--- config.mk ---
export PLATFORM = asap7
export DESIGN_NAME = arb_req_agent_flat
export DESIGN_NICKNAME = d
export VERILOG_FILES = /design/src/rtl/arb_req_agent_if.sv /design/src/rtl/arb_req_agent.sv /design/src/flat_wrapper.sv
export SDC_FILE = /design/constraint.sdc
export NUM_CORES = 1
export LEC_CHECK = 0
export BUFFER_PORTS_ARGS = -buffer_cell BUFx2_ASAP7_75t_R
export CORE_AREA = 1 1 9.3 9.5
export CORNER = TC
export DETAILED_ROUTE_END_ITERATION = 8
export DIE_AREA = 0 0 10.3 10.5
export PLACE_DENSITY = 0.91
export SYNTH_ARGS = -nofsm -noshare
export SYNTH_HDL_FRONTEND = slang
export SYNTH_SLANG_ARGS = --single-unit
export TNS_END_PERCENT = 100
--- constraint.sdc ---
# times in ps, capacitances in fF
create_clock -name clk_i -period 480 [get_ports clk_i]
set_input_delay 24 -clock clk_i [delete_from_list [all_inputs] [get_ports clk_i]]
set_output_delay 24 -clock clk_i [all_outputs]
set_load 0.5 [all_outputs]
--- src/rtl/arb_req_agent_if.sv ---
// Handshake bundle between an arbiter requester agent and its neighbours.
// Ports: cmd push side, req/gnt pair, issued bus beat, and status flags.
interface arb_req_agent_if #(
   parameter int DW        = 8,
   parameter int MAX_BURST = 4
);
   localparam int LW = $clog2(MAX_BURST);

   logic          cmd_valid_i;
   logic          cmd_ready_o;
   logic [DW-1:0] cmd_data_i;
   logic [LW-1:0] cmd_len_i;
   logic          req_o;
   logic          gnt_i;
   logic          bus_valid_o;
   logic [DW-1:0] bus_data_o;
   logic          bus_last_o;
   logic          busy_o;
   logic          err_o;

   // Agent side.
   modport slave (
      input  cmd_valid_i,
      input  cmd_data_i,
      input  cmd_len_i,
      input  gnt_i,
      output cmd_ready_o,
      output req_o,
      output bus_valid_o,
      output bus_data_o,
      output bus_last_o,
      output busy_o,
      output err_o
   );

   // Local logic / arbiter side.
   modport master (
      output cmd_valid_i,
      output cmd_data_i,
      output cmd_len_i,
      output gnt_i,
      input  cmd_ready_o,
      input  req_o,
      input  bus_valid_o,
      input  bus_data_o,
      input  bus_last_o,
      input  busy_o,
      input  err_o
   );
endinterface

--- src/rtl/arb_req_agent.sv ---
// Requester client for a fixed-priority arbiter: queues burst commands,
// requests the bus, and issues one beat per granted cycle.
// Ports: clk_i, rst_ni (sync, active-low), bus (arb_req_agent_if.slave).
module arb_req_agent #(
   parameter int DW        = 8,
   parameter int DEPTH     = 4,
   parameter int MAX_BURST = 4
) (
   input  logic               clk_i,
   input  logic               rst_ni,
   arb_req_agent_if.slave     bus
);
   localparam int LW = $clog2(MAX_BURST);
   localparam int AW = $clog2(DEPTH);

   localparam logic [1:0] S_IDLE = 2'd0;
   localparam logic [1:0] S_ARB  = 2'd1;
   localparam logic [1:0] S_REL  = 2'd2;

   logic [DW-1:0] r_fifo_data [DEPTH];
   logic [LW-1:0] r_fifo_len  [DEPTH];
   logic [AW-1:0] r_wptr;
   logic [AW-1:0] r_rptr;
   logic [AW:0]   r_count;

   logic [1:0]    r_state;
   logic [1:0]    w_state_nxt;
   logic [LW-1:0] r_beat_cnt;
   logic          r_err;

   logic          w_full;
   logic          w_empty;
   logic          w_push;
   logic          w_pop;
   logic          w_req;
   logic          w_beat;
   logic          w_last;
   logic [DW-1:0] w_head_data;
   logic [LW-1:0] w_head_len;

   assign w_full  = (r_count == (AW+1)'(DEPTH));
   assign w_empty = (r_count == '0);
   assign w_push  = bus.cmd_valid_i && !w_full;

   assign w_head_data = r_fifo_data[r_rptr];
   assign w_head_len  = r_fifo_len[r_rptr];

   // req is a pure state decode so it never glitches with gnt.
   assign w_req  = (r_state == S_ARB);
   assign w_beat = w_req && bus.gnt_i;
   assign w_last = w_beat && (r_beat_cnt == w_head_len);
   assign w_pop  = w_last;

   // Storage needs no reset: entries are only read while the queue
   // holds valid data.
   always_ff @(posedge clk_i) begin
      if (w_push) begin
         r_fifo_data[r_wptr] <= bus.cmd_data_i;
         r_fifo_len[r_wptr]  <= bus.cmd_len_i;
      end
   end

   always_ff @(posedge clk_i) begin
      if (!rst_ni) begin
         r_wptr  <= '0;
         r_rptr  <= '0;
         r_count <= '0;
      end else begin
         if (w_push) r_wptr <= r_wptr + 1'b1;
         if (w_pop)  r_rptr <= r_rptr + 1'b1;
         case ({w_push, w_pop})
            2'b10:   r_count <= r_count + 1'b1;
            2'b01:   r_count <= r_count - 1'b1;
            default: r_count <= r_count;
         endcase
      end
   end

   always_comb begin
      w_state_nxt = r_state;
      case (r_state)
         S_IDLE: if (!w_empty) w_state_nxt = S_ARB;
         S_ARB:  if (w_last)   w_state_nxt = S_REL;
         // A command accepted during the release cycle still counts.
         S_REL:  w_state_nxt = (!w_empty || w_push) ? S_ARB : S_IDLE;
         default: w_state_nxt = S_IDLE;
      endcase
   end

   always_ff @(posedge clk_i) begin
      if (!rst_ni) begin
         r_state    <= S_IDLE;
         r_beat_cnt <= '0;
      end else begin
         r_state <= w_state_nxt;
         if (w_last)      r_beat_cnt <= '0;
         else if (w_beat) r_beat_cnt <= r_beat_cnt + 1'b1;
      end
   end

   // Grant without an outstanding request is a sticky arbiter fault.
   always_ff @(posedge clk_i) begin
      if (!rst_ni)                   r_err <= 1'b0;
      else if (bus.gnt_i && !w_req)  r_err <= 1'b1;
   end

   assign bus.cmd_ready_o = !w_full;
   assign bus.req_o       = w_req;
   assign bus.bus_valid_o = w_beat;
   assign bus.bus_data_o  = w_beat ? (w_head_data + DW'(r_beat_cnt)) : '0;
   assign bus.bus_last_o  = w_last;
   assign bus.busy_o      = (r_state != S_IDLE) || !w_empty;
   assign bus.err_o       = r_err;

endmodule

--- src/flat_wrapper.sv ---
// flat-port wrapper written by rule: the top's interface ports become plain ports
module arb_req_agent_flat 
#(
   parameter int DW        = 8,
   parameter int DEPTH     = 4,
   parameter int MAX_BURST = 4
)
  (clk_i, rst_ni, bus_cmd_valid_i, bus_cmd_data_i, bus_cmd_len_i, bus_gnt_i, bus_cmd_ready_o, bus_req_o, bus_bus_valid_o, bus_bus_data_o, bus_bus_last_o, bus_busy_o, bus_err_o);
  arb_req_agent_if #(.DW(DW), .MAX_BURST(MAX_BURST)) bus_i ();
  input  logic clk_i;
  input  logic rst_ni;
  input wire logic [$bits(bus_i.cmd_valid_i)-1:0] bus_cmd_valid_i;
  input wire logic [$bits(bus_i.cmd_data_i)-1:0] bus_cmd_data_i;
  input wire logic [$bits(bus_i.cmd_len_i)-1:0] bus_cmd_len_i;
  input wire logic [$bits(bus_i.gnt_i)-1:0] bus_gnt_i;
  output wire logic [$bits(bus_i.cmd_ready_o)-1:0] bus_cmd_ready_o;
  output wire logic [$bits(bus_i.req_o)-1:0] bus_req_o;
  output wire logic [$bits(bus_i.bus_valid_o)-1:0] bus_bus_valid_o;
  output wire logic [$bits(bus_i.bus_data_o)-1:0] bus_bus_data_o;
  output wire logic [$bits(bus_i.bus_last_o)-1:0] bus_bus_last_o;
  output wire logic [$bits(bus_i.busy_o)-1:0] bus_busy_o;
  output wire logic [$bits(bus_i.err_o)-1:0] bus_err_o;
  assign bus_i.cmd_valid_i = bus_cmd_valid_i;
  assign bus_i.cmd_data_i = bus_cmd_data_i;
  assign bus_i.cmd_len_i = bus_cmd_len_i;
  assign bus_i.gnt_i = bus_gnt_i;
  assign bus_cmd_ready_o = bus_i.cmd_ready_o;
  assign bus_req_o = bus_i.req_o;
  assign bus_bus_valid_o = bus_i.bus_valid_o;
  assign bus_bus_data_o = bus_i.bus_data_o;
  assign bus_bus_last_o = bus_i.bus_last_o;
  assign bus_busy_o = bus_i.busy_o;
  assign bus_err_o = bus_i.err_o;
  arb_req_agent #(.DW(DW), .DEPTH(DEPTH), .MAX_BURST(MAX_BURST)) u_core (.clk_i(clk_i), .rst_ni(rst_ni), .bus(bus_i));
endmodule
After elaboration in Yosys (flattened, before gate mapping)
Memory sizes are Yosys's and may differ from the RTL's. A register that Yosys moved wholly into a read port is not among the register bits.
Index checks and enable logic that the tools add are counted.
- bits in registers: 12
- memory bits (writable): 40
- input port bits: 14
- output and inout port bits: 14
- word-level logic and storage cells: 50
- memories: 2
- memory list (name ; words ; width ; read ports ; clocked after memory_dff ; write ports ; RTL line ; RTL):
    u_core.r_fifo_data ; 4 ; 8 ; 1 ; 1 ; 1 ; arb_req_agent.sv:20 ; logic [DW-1:0] r_fifo_data [DEPTH];
    u_core.r_fifo_len ; 4 ; 2 ; 1 ; 1 ; 1 ; arb_req_agent.sv:21 ; logic [LW-1:0] r_fifo_len [DEPTH];
- $add $sub $neg: 6
- equality and inequality tests: 8
- muxes and demuxes: 12
- bitwise logic cells: 1
- reduce and logical (&&, ||, !) cells: 15
- operators with widths (cell ; count):
    2-to-1 mux 2 bit ; 6
    adder 8 x 2 -> 8 bit ; 1
    2-to-1 mux 8 bit ; 1
    adder 2 x 1 -> 2 bit (second input constant) ; 3
    one-hot mux 2 bit (3 select lines) ; 1
    one-hot mux 3 bit (2 select lines) ; 1
    == test 2 x 1 -> 1 bit (second input constant) ; 2
    == test 2 bit (second input constant) ; 2
    logical AND 1 bit ; 4
    nonzero test 2 bit ; 2
    adder 3 x 1 -> 3 bit (second input constant) ; 1
    == test 3 bit (second input constant) ; 1
    logical NOT 1 bit ; 3
    logical NOT 3 bit ; 1
    2-to-1 mux 1 bit ; 3
    subtractor 3 x 1 -> 3 bit (second input constant) ; 1
    == test 2 bit ; 1
    logical NOT 2 bit ; 1
    logical OR 1 bit ; 2
    != test 2 x 1 -> 1 bit (second input constant) ; 1
    != test 2 bit (second input constant) ; 1
    AND reduction 2 bit ; 1
    OR reduction 2 bit ; 1
    NOT 1 bit ; 1

Longest topological paths before layout
Gate-level depths: netlist (run 1).
- word-level depth: 6
- depth in mapped cells: 14
- mapped depth without buffers: 12

Least setup slack after synthesis (run 1)
No wires, ideal clock.
- path kind: flip-flop to output port
- from: register with a tool-made name
- to: output bus_bus_data_o[7]
- arrival time: 407.8 ps
- data required time: 456.0 ps
- setup slack: 48.2 ps
- stages on the path, launching flop included: 15
- buffers on the path: 3
- cells stage by stage: DFFHQNx1 -> BUFx6f -> BUFx3 -> BUFx2 -> AND2x2 -> AO21x1 -> OA21x2 -> NOR2x1 -> FAx1 -> INVx1 -> OA21x2 -> AND3x1 -> AND3x1 -> XOR2x2 -> AND2x2
- RTL lines (item ; RTL line ; RTL):
    to (decl) ; flat_wrapper.sv:19 ; output wire logic [$bits(bus_i.bus_data_o)-1:0] bus_bus_data_o;

==> Flow_metrics.wiki, run 1 <==
{| class="wikitable"
! Metric !! Value
|-
| Run status || complete, no violations
|-
| Final HPWL DP || about 450 um
|-
| Net count of the finished layout || approximately 370
|-
| Post-Syn Nets || 325
|-
| Post-Route Setup TNS || 0 ps
|-
| Die area || 108 sq um
|-
| Worst Setup Start Kind || register
|-
| Timing endpoint of the critical path || bus_bus_data_o[7]
|-
| Vias in the first global route || 2516
|-
| Data arrival time of the worst path || 437 ps
|-
| Setup ws final || between 15 and 20 ps
|-
| Final weighted congestion of routability-driven global placement || roughly 0.53
|-
| VDD IR-drop max || 2.45 mV
|-
| Cell count of the worst reg-to-reg path || 10
|-
| Transition time at the pin with the least slew margin || about 190 ps
|-
| Final hold vios || 0
|-
| Clock latency of the later-clocked register in the worst-skew pair || around 60 ps
|-
| Overall routing resource usage || 7.30%
|-
| M4 wire length || ~47 um
|-
| Total number of vias || approximately 2700
|-
| Cell chosen for the clock root || BUFx2_ASAP7_75t_R
|-
| Routed wire length || 622 um
|-
| Clock tree from TritonCTS || done
|-
| Residual DRC || 0
|-
| Number of I/O port buffers || 27
|-
| Hold Crit Class || in2reg
|-
| Endpoint kind of the worst setup timing path || output port
|-
| Synthesis-to-layout area growth || 15.3%
|-
| Unique masters post-synth || 31
|-
| Biggest area contributors in the synthesized netlist || DFFHQNx1_ASAP7_75t_R 40%, AO21x1_ASAP7_75t_R 12%, NOR2x1_ASAP7_75t_R 10%, AND2x2_ASAP7_75t_R 4.0%, NAND2x1_ASAP7_75t_R 3.6%
|-
| Syn Area/Cell || 0.125 sq um
|-
| Share of cells above drive strength 1 || 34.8%
|-
| Number of buffers on the longest clock path || 2
|-
| Number of H-tree levels || 2
|-
| Minimum period implied by the final worst setup slack || 461 ps
|-
| Initial DRC count || 56
|-
| Finished layout cell area || around 45 sq um
|-
| Largest area contributor in the synthesized netlist || DFFHQNx1_ASAP7_75t_R
|-
| Number of buffers created by CTS || 5
|-
| Antenna cells || 0
|-
| Global-route wire length before repair || 1080 um
|-
| Crit share post-route || a little over nine tenths
|-
| M2 WL || between 200 and 300 um
|-
| Count of maximum capacitance violations || 0
|-
| Post-CTS clock slew at the launch and capture registers of the worst setup and hold paths || 50 ps
|-
| Area of placed instances || approximately 42 sq um
|-
| Pin count of the biggest net entering global routing || 22
|-
| Worst-case setup slack after placement || roughly 60 ps
|-
| Max-slew headroom || 41.2%
|-
| Number of endpoints failing setup at the final stage || 0
|-
| Req. time, crit path || 456 ps
|-
| Setup Crit Path Kind || reg2out
|-
| Total power per unit cell area || 9840 nW/um^2
|-
| Register-to-register setup slack || 133 ps
|-
| Synthesized netlist cell count || 310
|-
| Count of synthesis-stage warnings from yosys || 1
|-
| Num rows || 31
|-
| Cell depth of the worst min-delay path || 4
|-
| Die extent in x || 10.3 um
|-
| Max Clock Skew || 6.19 ps
|-
| Register bit total from synthesis || 54
|-
| Total I/O pin count || 28
|-
| Portion of synthesized cell area occupied by the leading cell type || 40.5%
|-
| DR pass1 iterations || 4
|-
| Starting density of the core || a little under three fifths
|-
| Reg-to-reg endpoint || u_core.r_count[2]
|-
| Proportion of synthesized chip area in sequential cells || between 40% and 50%
|-
| M3 WL || 297 um
|-
| FFs w/ async S/R, synth || 0%
|-
| Core Footprint || slightly below 70 sq um
|-
| Antenna violation net count after detailed routing || 0
|-
| Biggest fanout along the worst timing path || 4
|-
| GRT overflow || 0
|-
| Setup repair after global routing missed its margin || no
|-
| Top flip-flop cell by instance count after synthesis || DFFHQNx1_ASAP7_75t_R
|-
| Static Leakage || 38.5 nW
|-
| Vertical die dimension || 10.5 um
|-
| Maximum clock frequency || approximately 2200 MHz
|-
| Post-synth design cell area || 38.9 sq um
|-
| Via density || 6.34
|-
| Final Max Slew Viols || 0
|-
| Drt wl/cell || between 1 and 1.5 um
|-
| Hold Crit Start || bus_cmd_valid_i
|-
| Number of sinks handled by clock tree synthesis || 54
|}
## per-layer routing
layer  GRT usage (%)  vias to the layer above  share of wire [%]
M1                 -                     1115                  -
M2              16.9                     1419                 42
M3              14.8                      119                 48
M4              1.51                       18                7.6
M5              2.22                        0                2.6
M6                 0                        0                  0
M7                 0                        -                  0
## layout by cell type (no fill, tap or decap), drive strengths merged
cell and n:
AOI211 1, AOI21 3, DFFHQN 54, OA21 5, XOR2 2, AND3 12
AND4 3, XNOR2 5, AO22 1, NAND3 1, AND5 1, OR2 14
BUF 64, OR3 6, OAI21 9, OA211 11, AO32 1, FA 1
OA31 1, INV 29, NOR2 45, AO221 1, AO21 53, OR4 2
AND2 18, NAND2 16
## cells by family (layout without fill, tap and decap cells)
family | count (synthesis) | after routing | synth area share [%]
flops | 54 | 54 | 40.5
buf+inv | 44 | 93 | 6.67
compound gates | 86 | 86 | 22.2
simple gates | 118 | 118 | 27.2
fa+ha+maj | 1 | 1 | 0.525
xor+xnor | 7 | 7 | 2.89
## Yosys cell counts (all sizes together) (2+ instances only)
cell type  instances
XNOR2              5
AO21              53
AND4               3
OA21               5
INV               28
AND2              18
BUF               16
OR3                6
OR2               14
DFFHQN            54
OR4                2
AOI21              3
AND3              12
NOR2              45
NAND2             16
XOR2               2
OAI21              9
OA211             11
## sequential cells by signal, summed over array words and instances, names as in the netlist, named ones only
signal and cells:
u_core.r_fifo_data 32, u_core.r_fifo_len 8, u_core.r_count 3, u_core.r_beat_cnt 2, u_core.r_rptr 2, u_core.r_state 2, u_core.r_wptr 2, u_core.bus.err_o 1
## timing repair
action / 4_1_cts / 5_1_grt
pin swaps: 1 / 1
endpoints found under the setup margin: 2 / 2
setup buffers: 2 / 1
endpoints found under the hold margin: 54 / 0
gates resized for setup: 2 / 3
hold buffers: 23 / 0
## metrics by stage
step | power [mW] | util (%) | hold slack (ps) | std cells
finish | 0.441 | 64.8 | 5.71 | 421
global route | 0.455 | 64.8 | 4.14 | 421
CTS | 0.441 | 64.6 | 4.48 | 420
detailed placement | 0.363 | 60.4 | 54.0 | 387
global placement | 0.360 | 60.4 | 53.5 | 387
floorplan | 0.346 | - | 31.1 | 310
## report_power, final
group,switching (mW),leakage (nW),internal [mW]
clock network,0.0436,1.35,0.0366
logic,0.0548,24.9,0.0780
registers,0.0305,12.3,0.198
total,0.129,38.5,0.312
## layout make-up
type | count | area (sq um)
Sequential cell | 54 | 15.7
Timing Repair Buffer | 57 | 4.34
Multi-Input combinational cell | 212 | 20.6
Inverter | 28 | 1.34
Fill cell | 353 | 24.3
Clock inverter | 1 | 0.117
Tap cell | 62 | 1.81
Clock buffer | 7 | 0.919
## critical path, stage by stage, from the launching register on
cell and delay (ps):
DFFHQNx1_ASAP7_75t_R 66, BUFx6f_ASAP7_75t_R 24, AND2x2_ASAP7_75t_R 19, AO21x1_ASAP7_75t_R 22, OR2x2_ASAP7_75t_R 23, OA21x2_ASAP7_75t_R 19, NOR2x1_ASAP7_75t_R 15, FAx1_ASAP7_75t_R 25
INVx1_ASAP7_75t_R 14, OA21x2_ASAP7_75t_R 26, AND3x2_ASAP7_75t_R 33, AND3x1_ASAP7_75t_R 27, XOR2x2_ASAP7_75t_R 27, AND2x2_ASAP7_75t_R 18, BUFx2_ASAP7_75t_R 18
## worst min-delay path by stage
| stage | endpoint | slack, ps |
|---|---|---|
| floorplan | u_core.r_count[1] | 31 |
| global placement | u_core.r_fifo_len[3][1] | 54 |
| detailed placement | u_core.r_fifo_data[2][5] | 54 |
| CTS | register | 4 |
| global route | u_core.r_wptr[0] | 4 |
| finish | u_core.r_wptr[0] | 6 |
Power figures use the tool's default switching activity.
==> run 2, diff against run 1 <==
--- a/config.mk
+++ b/config.mk
@@ -10,6 +10,7 @@
 export CORNER = TC
 export DETAILED_ROUTE_END_ITERATION = 8
 export DIE_AREA = 0 0 10.3 10.5
+export MAX_ROUTING_LAYER = M5
 export PLACE_DENSITY = 0.91
 export SYNTH_ARGS = -nofsm -noshare
 export SYNTH_HDL_FRONTEND = slang
==> Flow_metrics.wiki, run 2 (synthesis gave the netlist of run 1 again) <==
{| class="wikitable"
! Metric !! Value
|-
| Top reg by flops || u_core.r_fifo_data (unchanged)
|-
| Vertical die dimension || 10.5 um (unchanged)
|-
| CP Cell Sequence || BUFx6f, AND2x2, AO21x1, OR2x2, OA21x2, NOR2x1, FAx1, INVx1, OA21x2, AND3x4, AND3x1, XOR2x2, AND2x2, BUFx3 (was BUFx6f, AND2x2, AO21x1, OR2x2, OA21x2, NOR2x1, FAx1, INVx1, OA21x2, AND3x2, AND3x1, XOR2x2, AND2x2, BUFx2)
|-
| Global-route wire length before repair || 1060 um (was 1080 um)
|-
| Max-slew headroom || 42.5% (was 41.2%)
|-
| Share of cells above drive strength 1 || 35.0% (was 34.8%)
|-
| Final Max Slew Viols || 0 (unchanged)
|-
| Post-CTS clock slew at the launch and capture registers of the worst setup and hold paths || 56 ps (was 50 ps)
|-
| Registers with the most flip-flops || u_core.r_fifo_data: 32 flops, u_core.r_fifo_len: 8 flops, u_core.r_count: 3 flops (unchanged)
|-
| Hold Crit Class || in2reg (unchanged)
|-
| GRT overflow || 0 (unchanged)
|-
| Routed wire length || 608 um (was 622 um)
|-
| Fill cell count || 337 (was 353)
|-
| Number of H-tree levels || 2 (unchanged)
|-
| Core Footprint || 69.2 sq um (unchanged)
|-
| Overall routing resource usage || 9.46% (was 7.30%)
|-
| Cell chosen for the clock root || BUFx2_ASAP7_75t_R (unchanged)
|-
| Clock latency of the later-clocked register in the worst-skew pair || 62 ps (was 59 ps)
|-
| Net count of the finished layout || 374 (was 373)
|-
| Clock tree from TritonCTS || done (unchanged)
|-
| Top library cells by usage in the layout, fill and taps aside || 54 x DFFHQNx1_ASAP7_75t_R, 53 x BUFx2_ASAP7_75t_R, 52 x AO21x1_ASAP7_75t_R (was 55 x BUFx2_ASAP7_75t_R, 54 x DFFHQNx1_ASAP7_75t_R, 52 x AO21x1_ASAP7_75t_R)
|-
| Vias in the first global route || 2509 (was 2516)
|-
| Synthesis-to-layout area growth || 15.6% (was 15.3%)
|-
| Sequential cell area || 15.7 sq um (unchanged)
|-
| Reg-to-reg endpoint || u_core.r_count[2] (unchanged)
|-
| Data arrival time of the worst path || 440 ps (was 437 ps)
|-
| Setup Crit Path Kind || reg2out (unchanged)
|-
| CP top delay family || simple AND/OR/NAND/NOR gates (unchanged)
|-
| Final HPWL DP || 449 um (was 454 um)
|-
| Hold Crit Start || rst_ni (was bus_cmd_valid_i)
|-
| Finished layout cell area || 44.9 sq um (was 44.8 sq um)
|-
| Run status || complete, no violations (unchanged)
|-
| Via density || 6.18 (was 6.34)
|-
| Register-to-register setup slack || 131 ps (was 133 ps)
|-
| Hold Path End || u_core.r_state[1] (was u_core.r_wptr[0])
|-
| Number of I/O port buffers || 27 (unchanged)
|-
| Final hold vios || 0 (unchanged)
|-
| Maximum clock frequency || 2150 MHz (was 2170 MHz)
|-
| Die extent in x || 10.3 um (unchanged)
|-
| VDD IR-drop max || 2.45 mV (about the same)
|-
| Crit path buffers/inverters || 3 (unchanged)
|-
| Number of buffers on the longest clock path || 2 (unchanged)
|-
| Final weighted congestion of routability-driven global placement || 0.583 (was 0.533)
|-
| Worst Setup Start Kind || register (unchanged)
|-
| Number of flip-flops in the largest register || 32 (unchanged)
|-
| Antenna violation net count after detailed routing || 0 (unchanged)
|-
| Number of endpoints failing setup at the final stage || 0 (unchanged)
|-
| Number of sinks handled by clock tree synthesis || 54 (unchanged)
|-
| Endpoint kind of the worst setup timing path || output port (unchanged)
|-
| Count of maximum capacitance violations || 0 (unchanged)
|-
| Starting density of the core || 56.2% (unchanged)
|-
| Cell depth of the worst min-delay path || 3 (was 4)
|-
| Area taken by multi-input logic gates || 20.7 sq um (was 20.6 sq um)
|-
| Num rows || 31 (unchanged)
|-
| Req. time, crit path || 456 ps (about the same)
|-
| Transition time at the pin with the least slew margin || 184 ps (was 188 ps)
|-
| Number of buffers created by CTS || 5 (unchanged)
|-
| Crit share post-route || 96.7% (was 96.1%)
|-
| Total I/O pin count || 28 (unchanged)
|-
| Utilization after layout || 65.0% (was 64.8%)
|-
| Cell count of the worst reg-to-reg path || 10 (unchanged)
|-
| Smallest hold slack || 2.07 ps (was 5.71 ps)
|-
| Longest individual stage delay on the worst path || 68 ps (was 66 ps)
|-
| Most common cell after layout, fill and taps aside || DFFHQNx1_ASAP7_75t_R (was BUFx2_ASAP7_75t_R)
|-
| Pin count of the biggest net entering global routing || 22 (unchanged)
|-
| Setup ws final || 15.6 ps (was 18.9 ps)
|-
| Initial DRC count || 68 (was 56)
|-
| Total power per unit cell area || 9460 nW/um^2 (was 9840 nW/um^2)
|-
| Biggest fanout along the worst timing path || 5 (was 4)
|-
| Worst-path cell with the longest stage delay || DFFHQNx1_ASAP7_75t_R (unchanged)
|-
| Worst-case setup slack after placement || 60.9 ps (was 58.5 ps)
|-
| Total number of vias || 2606 (was 2671)
|-
| Static Leakage || 38.4 nW (was 38.5 nW)
|-
| Antenna cells || 0 (unchanged)
|-
| Minimum period implied by the final worst setup slack || 464 ps (was 461 ps)
|-
| Residual DRC || 0 (unchanged)
|-
| Die area || 108 sq um (unchanged)
|-
| Drt wl/cell || 1.44 um (was 1.48 um)
|-
| DR pass1 iterations || 4 (unchanged)
|-
| Max Clock Skew || 7.19 ps (was 6.19 ps)
|-
| Post-Route Setup TNS || 0 ps (unchanged)
|-
| Area of placed instances || 41.7 sq um (unchanged)
|}
==> run 2: repair_timing <==
action / CTS / global route
gates resized for setup: 2 / 5
endpoints found under the hold margin: 54 / 0
hold buffers: 22 / 0
pin swaps: 1 / 2
setup endpoints to repair: 2 / 2
setup buffers: 2 / 3
==> run 2: worst max path at each step <==
stage / to / start / cells after the start / slack [ps]
after floorplan: bus_bus_data_o[7] / register / 14 / 48
after global placement: bus_bus_data_o[7] / register / 14 / 67
after detailed placement: bus_bus_data_o[7] / register / 14 / 61
after CTS: bus_bus_data_o[7] / register / 14 / 1
after global routing: bus_bus_data_o[7] / register / 14 / -0.6
final: bus_bus_data_o[7] / register / 14 / 16
==> run 2: worst register-to-register path, stage by stage (launching register included) <==
cell and delay, ps:
DFFHQNx1_ASAP7_75t_R 68, BUFx3_ASAP7_75t_R 27, BUFx4f_ASAP7_75t_R 29, AND2x2_ASAP7_75t_R 26, AO21x1_ASAP7_75t_R 26, OR3x1_ASAP7_75t_R 30
AND3x1_ASAP7_75t_R 30, OR2x6_ASAP7_75t_R 39, INVx8_ASAP7_75t_R 10, AO32x1_ASAP7_75t_R 26, OA31x2_ASAP7_75t_R 27
==> run 2: layer usage <==
metal  routed length, um  part of all wire, %  global-route usage [%]
M3                   289                   48                    15.1
M7                     0                    0                       -
M2                   261                   43                    16.5
M6                     0                    0                       -
M4                    40                  6.6                    1.58
M5                    17                  2.8                    1.91
==> run 2: where the power goes <==
| group | switching (mW) | internal (mW) | total, mW |
|---|---|---|---|
| registers | 0.0299 | 0.198 | 0.228 |
| logic | 0.0545 | 0.0787 | 0.133 |
| clock network | 0.0483 | 0.0157 | 0.0640 |
| total | 0.133 | 0.292 | 0.425 |
==> run 2: cell type report <==
cell class	instances	area share, %
Clock buffer	5	0.811
Tap cell	62	4.02
Inverter	28	2.99
Sequential cell	54	35.0
Multi-Input combinational cell	212	46.0
Timing Repair Buffer	58	9.93
Clock inverter	3	1.23
==> run 2: per-stage QoR <==
step | instances | power [mW]
floorplan | 310 | 0.346
global placement | 387 | 0.360
detailed placement | 387 | 0.363
CTS | 419 | 0.425
global route | 422 | 0.439
finish | 422 | 0.425
==> run 3, diff against run 2 <==
--- a/config.mk
+++ b/config.mk
@@ -5,13 +5,14 @@
 export SDC_FILE = /design/constraint.sdc
 export NUM_CORES = 1
 export LEC_CHECK = 0
-export BUFFER_PORTS_ARGS = -buffer_cell BUFx2_ASAP7_75t_R
-export CORE_AREA = 1 1 9.3 9.5
+export CAP_MARGIN = 10
+export CORE_AREA = 1 1 9.5 9.7
 export CORNER = TC
 export DETAILED_ROUTE_END_ITERATION = 8
-export DIE_AREA = 0 0 10.3 10.5
+export DIE_AREA = 0 0 10.5 10.7
+export DONT_BUFFER_PORTS = 1
 export MAX_ROUTING_LAYER = M5
-export PLACE_DENSITY = 0.91
+export PLACE_DENSITY = 0.87
 export SYNTH_ARGS = -nofsm -noshare
 export SYNTH_HDL_FRONTEND = slang
 export SYNTH_SLANG_ARGS = --single-unit
==> constraint.sdc (replaced) <==
# times in ps, capacitances in fF
create_clock -name clk_i -period 396 [get_ports clk_i]
set_input_delay 19.8 -clock clk_i [delete_from_list [all_inputs] [get_ports clk_i]]
set_output_delay 19.8 -clock clk_i [all_outputs]
set_load 0.5 [all_outputs]
==> Flow_metrics.wiki, run 3 (synthesis gave the netlist of run 1 again) <==
{| class="wikitable"
! Metric !! Value
|-
| Pin count of the biggest net entering global routing || 22 (unchanged)
|-
| Reg-to-reg endpoint || u_core.r_count[2] (unchanged)
|-
| Antenna cells || 0 (unchanged)
|-
| Static Leakage || 40.2 nW (was 38.4 nW)
|-
| Initial DRC count || 56 (was 68)
|-
| Setup repair after global routing missed its margin || yes
|-
| Antenna violation net count after detailed routing || 0 (unchanged)
|-
| Num rows || 31 (unchanged)
|-
| Drt wl/cell || 1.57 um (was 1.44 um)
|-
| Total power after layout || 532 uW (was 425 uW)
|-
| Minimum period implied by the final worst setup slack || 424 ps
|-
| Core Footprint || 70.5 sq um (was 69.2 sq um)
|-
| Total power per unit cell area || 11600 nW/um^2 (was 9460 nW/um^2)
|-
| Utilization after layout || 64.9% (was 65.0%)
|-
| Setup ws final || -27.7 ps (was 15.6 ps)
|-
| Failing checks || negative setup slack
|-
| Die area || 112 sq um (was 108 sq um)
|-
| Starting density of the core || 55.1% (was 56.2%)
|-
| GRT overflow || 0 (unchanged)
|-
| Post-Route Setup TNS || -59.5 ps (was 0 ps)
|-
| Worst Setup Start Kind || register (unchanged)
|-
| Max Clock Skew || 5.51 ps (was 7.19 ps)
|-
| Max-slew headroom || 70.3% (was 42.5%)
|-
| Timing endpoint of the critical path || bus_bus_data_o[7] (unchanged)
|-
| DR pass1 iterations || 4 (unchanged)
|-
| Total number of vias || 2701 (was 2606)
|-
| Number of endpoints failing setup at the final stage || 3 (was 0)
|-
| Synthesis-to-layout area growth || 17.6% (was 15.6%)
|-
| Vias in the first global route || 2626 (was 2509)
|-
| Number of H-tree levels || 2 (unchanged)
|-
| Crit share post-route || 107%
|-
| Net count of the finished layout || 383 (was 374)
|-
| Data arrival time of the worst path || 404 ps (was 440 ps)
|-
| M3 WL || 324 um (was 289 um)
|-
| Number of buffers created by CTS || 5 (unchanged)
|-
| Biggest fanout along the worst timing path || 5 (unchanged)
|-
| Endpoint kind of the worst setup timing path || output port (unchanged)
|-
| Register-to-register setup slack || 52 ps (was 131 ps)
|-
| Sequential cell area || 15.7 sq um (unchanged)
|-
| Number of buffers on the longest clock path || 2 (unchanged)
|-
| Post-CTS clock slew at the launch and capture registers of the worst setup and hold paths || 43 ps (was 56 ps)
|-
| Clock latency of the later-clocked register in the worst-skew pair || 58 ps (was 62 ps)
|-
| Final HPWL DP || 463 um (was 449 um)
|-
| Final Max Slew Viols || 0 (unchanged)
|-
| M2 WL || 269 um (was 261 um)
|-
| Top reg by flops || u_core.r_fifo_data (unchanged)
|-
| Run status || complete, but fails checks (was complete, no violations)
|-
| Residual DRC || 0 (unchanged)
|-
| Clock tree from TritonCTS || done (unchanged)
|-
| Hold Crit Class || in2reg (unchanged)
|-
| Via density || 6.28 (was 6.18)
|-
| Count of maximum capacitance violations || 0 (unchanged)
|-
| Die extent in x || 10.5 um (was 10.3 um)
|-
| Req. time, crit path || 376 ps (was 456 ps)
|-
| Global-route wire length before repair || 1150 um (was 1060 um)
|-
| Number of I/O port buffers || 0 (was 27)
|-
| Number of flip-flops in the largest register || 32 (unchanged)
|-
| Most common cell after layout, fill and taps aside || DFFHQNx1_ASAP7_75t_R (unchanged)
|-
| Top library cells by usage in the layout, fill and taps aside || 54 x DFFHQNx1_ASAP7_75t_R, 53 x BUFx2_ASAP7_75t_R, 52 x AO21x1_ASAP7_75t_R (unchanged)
|-
| Overall routing resource usage || 10.1% (was 9.46%)
|-
| VDD IR-drop max || 2.64 mV (was 2.45 mV)
|-
| Total I/O pin count || 28 (unchanged)
|-
| Vertical die dimension || 10.7 um (was 10.5 um)
|-
| Final hold vios || 0 (unchanged)
|-
| Setup Crit Path Kind || reg2out (unchanged)
|-
| Number of sinks handled by clock tree synthesis || 54 (unchanged)
|-
| Maximum clock frequency || around 2400 MHz
|-
| Routed wire length || 674 um (was 608 um)
|-
| Hold Crit Start || rst_ni (unchanged)
|-
| Registers with the most flip-flops || u_core.r_fifo_data: 32 flops, u_core.r_fifo_len: 8 flops, u_core.r_count: 3 flops (unchanged)
|-
| Smallest hold slack || 3.41 ps (was 2.07 ps)
|-
| Share of cells above drive strength 1 || 36.7% (was 35.0%)
|-
| Transition time at the pin with the least slew margin || 94.9 ps (was 184 ps)
|-
| Cell count of the worst reg-to-reg path || 10 (unchanged)
|-
| Fill cell count || 337 (unchanged)
|-
| Area taken by multi-input logic gates || 20.7 sq um (about the same)
|-
| Final weighted congestion of routability-driven global placement || 0.605 (was 0.583)
|-
| M4 wire length || 66 um (was 40 um)
|-
| Cell chosen for the clock root || BUFx2_ASAP7_75t_R (unchanged)
|}
run 3: cell types whose count changed in the layout (fill, tap and decap cells not counted), sizes merged:
cell | previous run | this run
INV | 30 | 28
BUF | 63 | 74
CKINVDC | 1 | 0
run 3: how the worst min path moves through the flow:
| stage | to | slack (ps) | cells past startpoint |
|---|---|---|---|
| 3_5_place_dp | u_core.r_beat_cnt[0] | 23 | 1 |
| 5_1_grt | u_core.r_state[1] | 2 | 3 |
| 4_1_cts | u_core.r_count[2] | 2 | 4 |
| 6_report | u_core.r_beat_cnt[0] | 3 | 3 |
| 3_3_place_gp | u_core.r_state[1] | 23 | 1 |
| 2_1_floorplan | u_core.r_count[1] | 27 | 2 |
run 3: critical path, cell delays in order (launching register included):
cell                  delay, ps
DFFHQNx1_ASAP7_75t_R         74
BUFx6f_ASAP7_75t_R           29
AND2x4_ASAP7_75t_R           18
AO21x1_ASAP7_75t_R           21
OA21x2_ASAP7_75t_R           26
NOR2x1_ASAP7_75t_R           15
FAx1_ASAP7_75t_R             24
INVx1_ASAP7_75t_R            14
OA21x2_ASAP7_75t_R           25
AND3x4_ASAP7_75t_R           27
AND3x1_ASAP7_75t_R           27
XOR2x2_ASAP7_75t_R           27
AND2x2_ASAP7_75t_R           19
run 3: report_power, final:
part	total [mW]	internal [mW]	switching (mW)
clock	0.0827	0.0341	0.0486
sequential	0.277	0.240	0.0376
combinational	0.171	0.102	0.0695
total	0.532	0.376	0.156
run 3: cell type report:
class	instances	share of cell area, %
Clock buffer	7	1.69
Inverter	28	2.96
Multi-Input combinational cell	212	45.3
Sequential cell	54	34.4
Tap cell	62	3.95
Timing Repair Buffer	67	11.7
run 3: per-layer routing:
metal / vias up / GRT usage [%] / share of wire (%)
M7: - / - / 0
M6: 0 / - / 0
M5: 0 / 1.76 / 2.1
M4: 23 / 2.45 / 9.8
M3: 150 / 15.9 / 48
M2: 1394 / 17.6 / 40
M1: 1134 / - / -
run 3: stage by stage:
| stage | worst slack, ps | cell area, sq um | std cells |
|---|---|---|---|
| finish | -27.7 | 45.7 | 430 |
| global placement | 31.1 | 40.7 | 367 |
| CTS | -29.9 | 45.7 | 429 |
| global route | -43.0 | 45.7 | 430 |
| floorplan | -3.96 | 39.4 | 310 |
| detailed placement | 26.4 | 40.7 | 367 |
run 3: timing repair:
action | in CTS | in global routing
hold buffers | 46 | 1
gates cloned | 1 | 0
endpoints found under the hold margin | 54 | 1
setup buffers | 8 | 0
resized for setup | 3 | 1
endpoints found under the setup margin | 4 | 5
pin swaps | 3 | 2
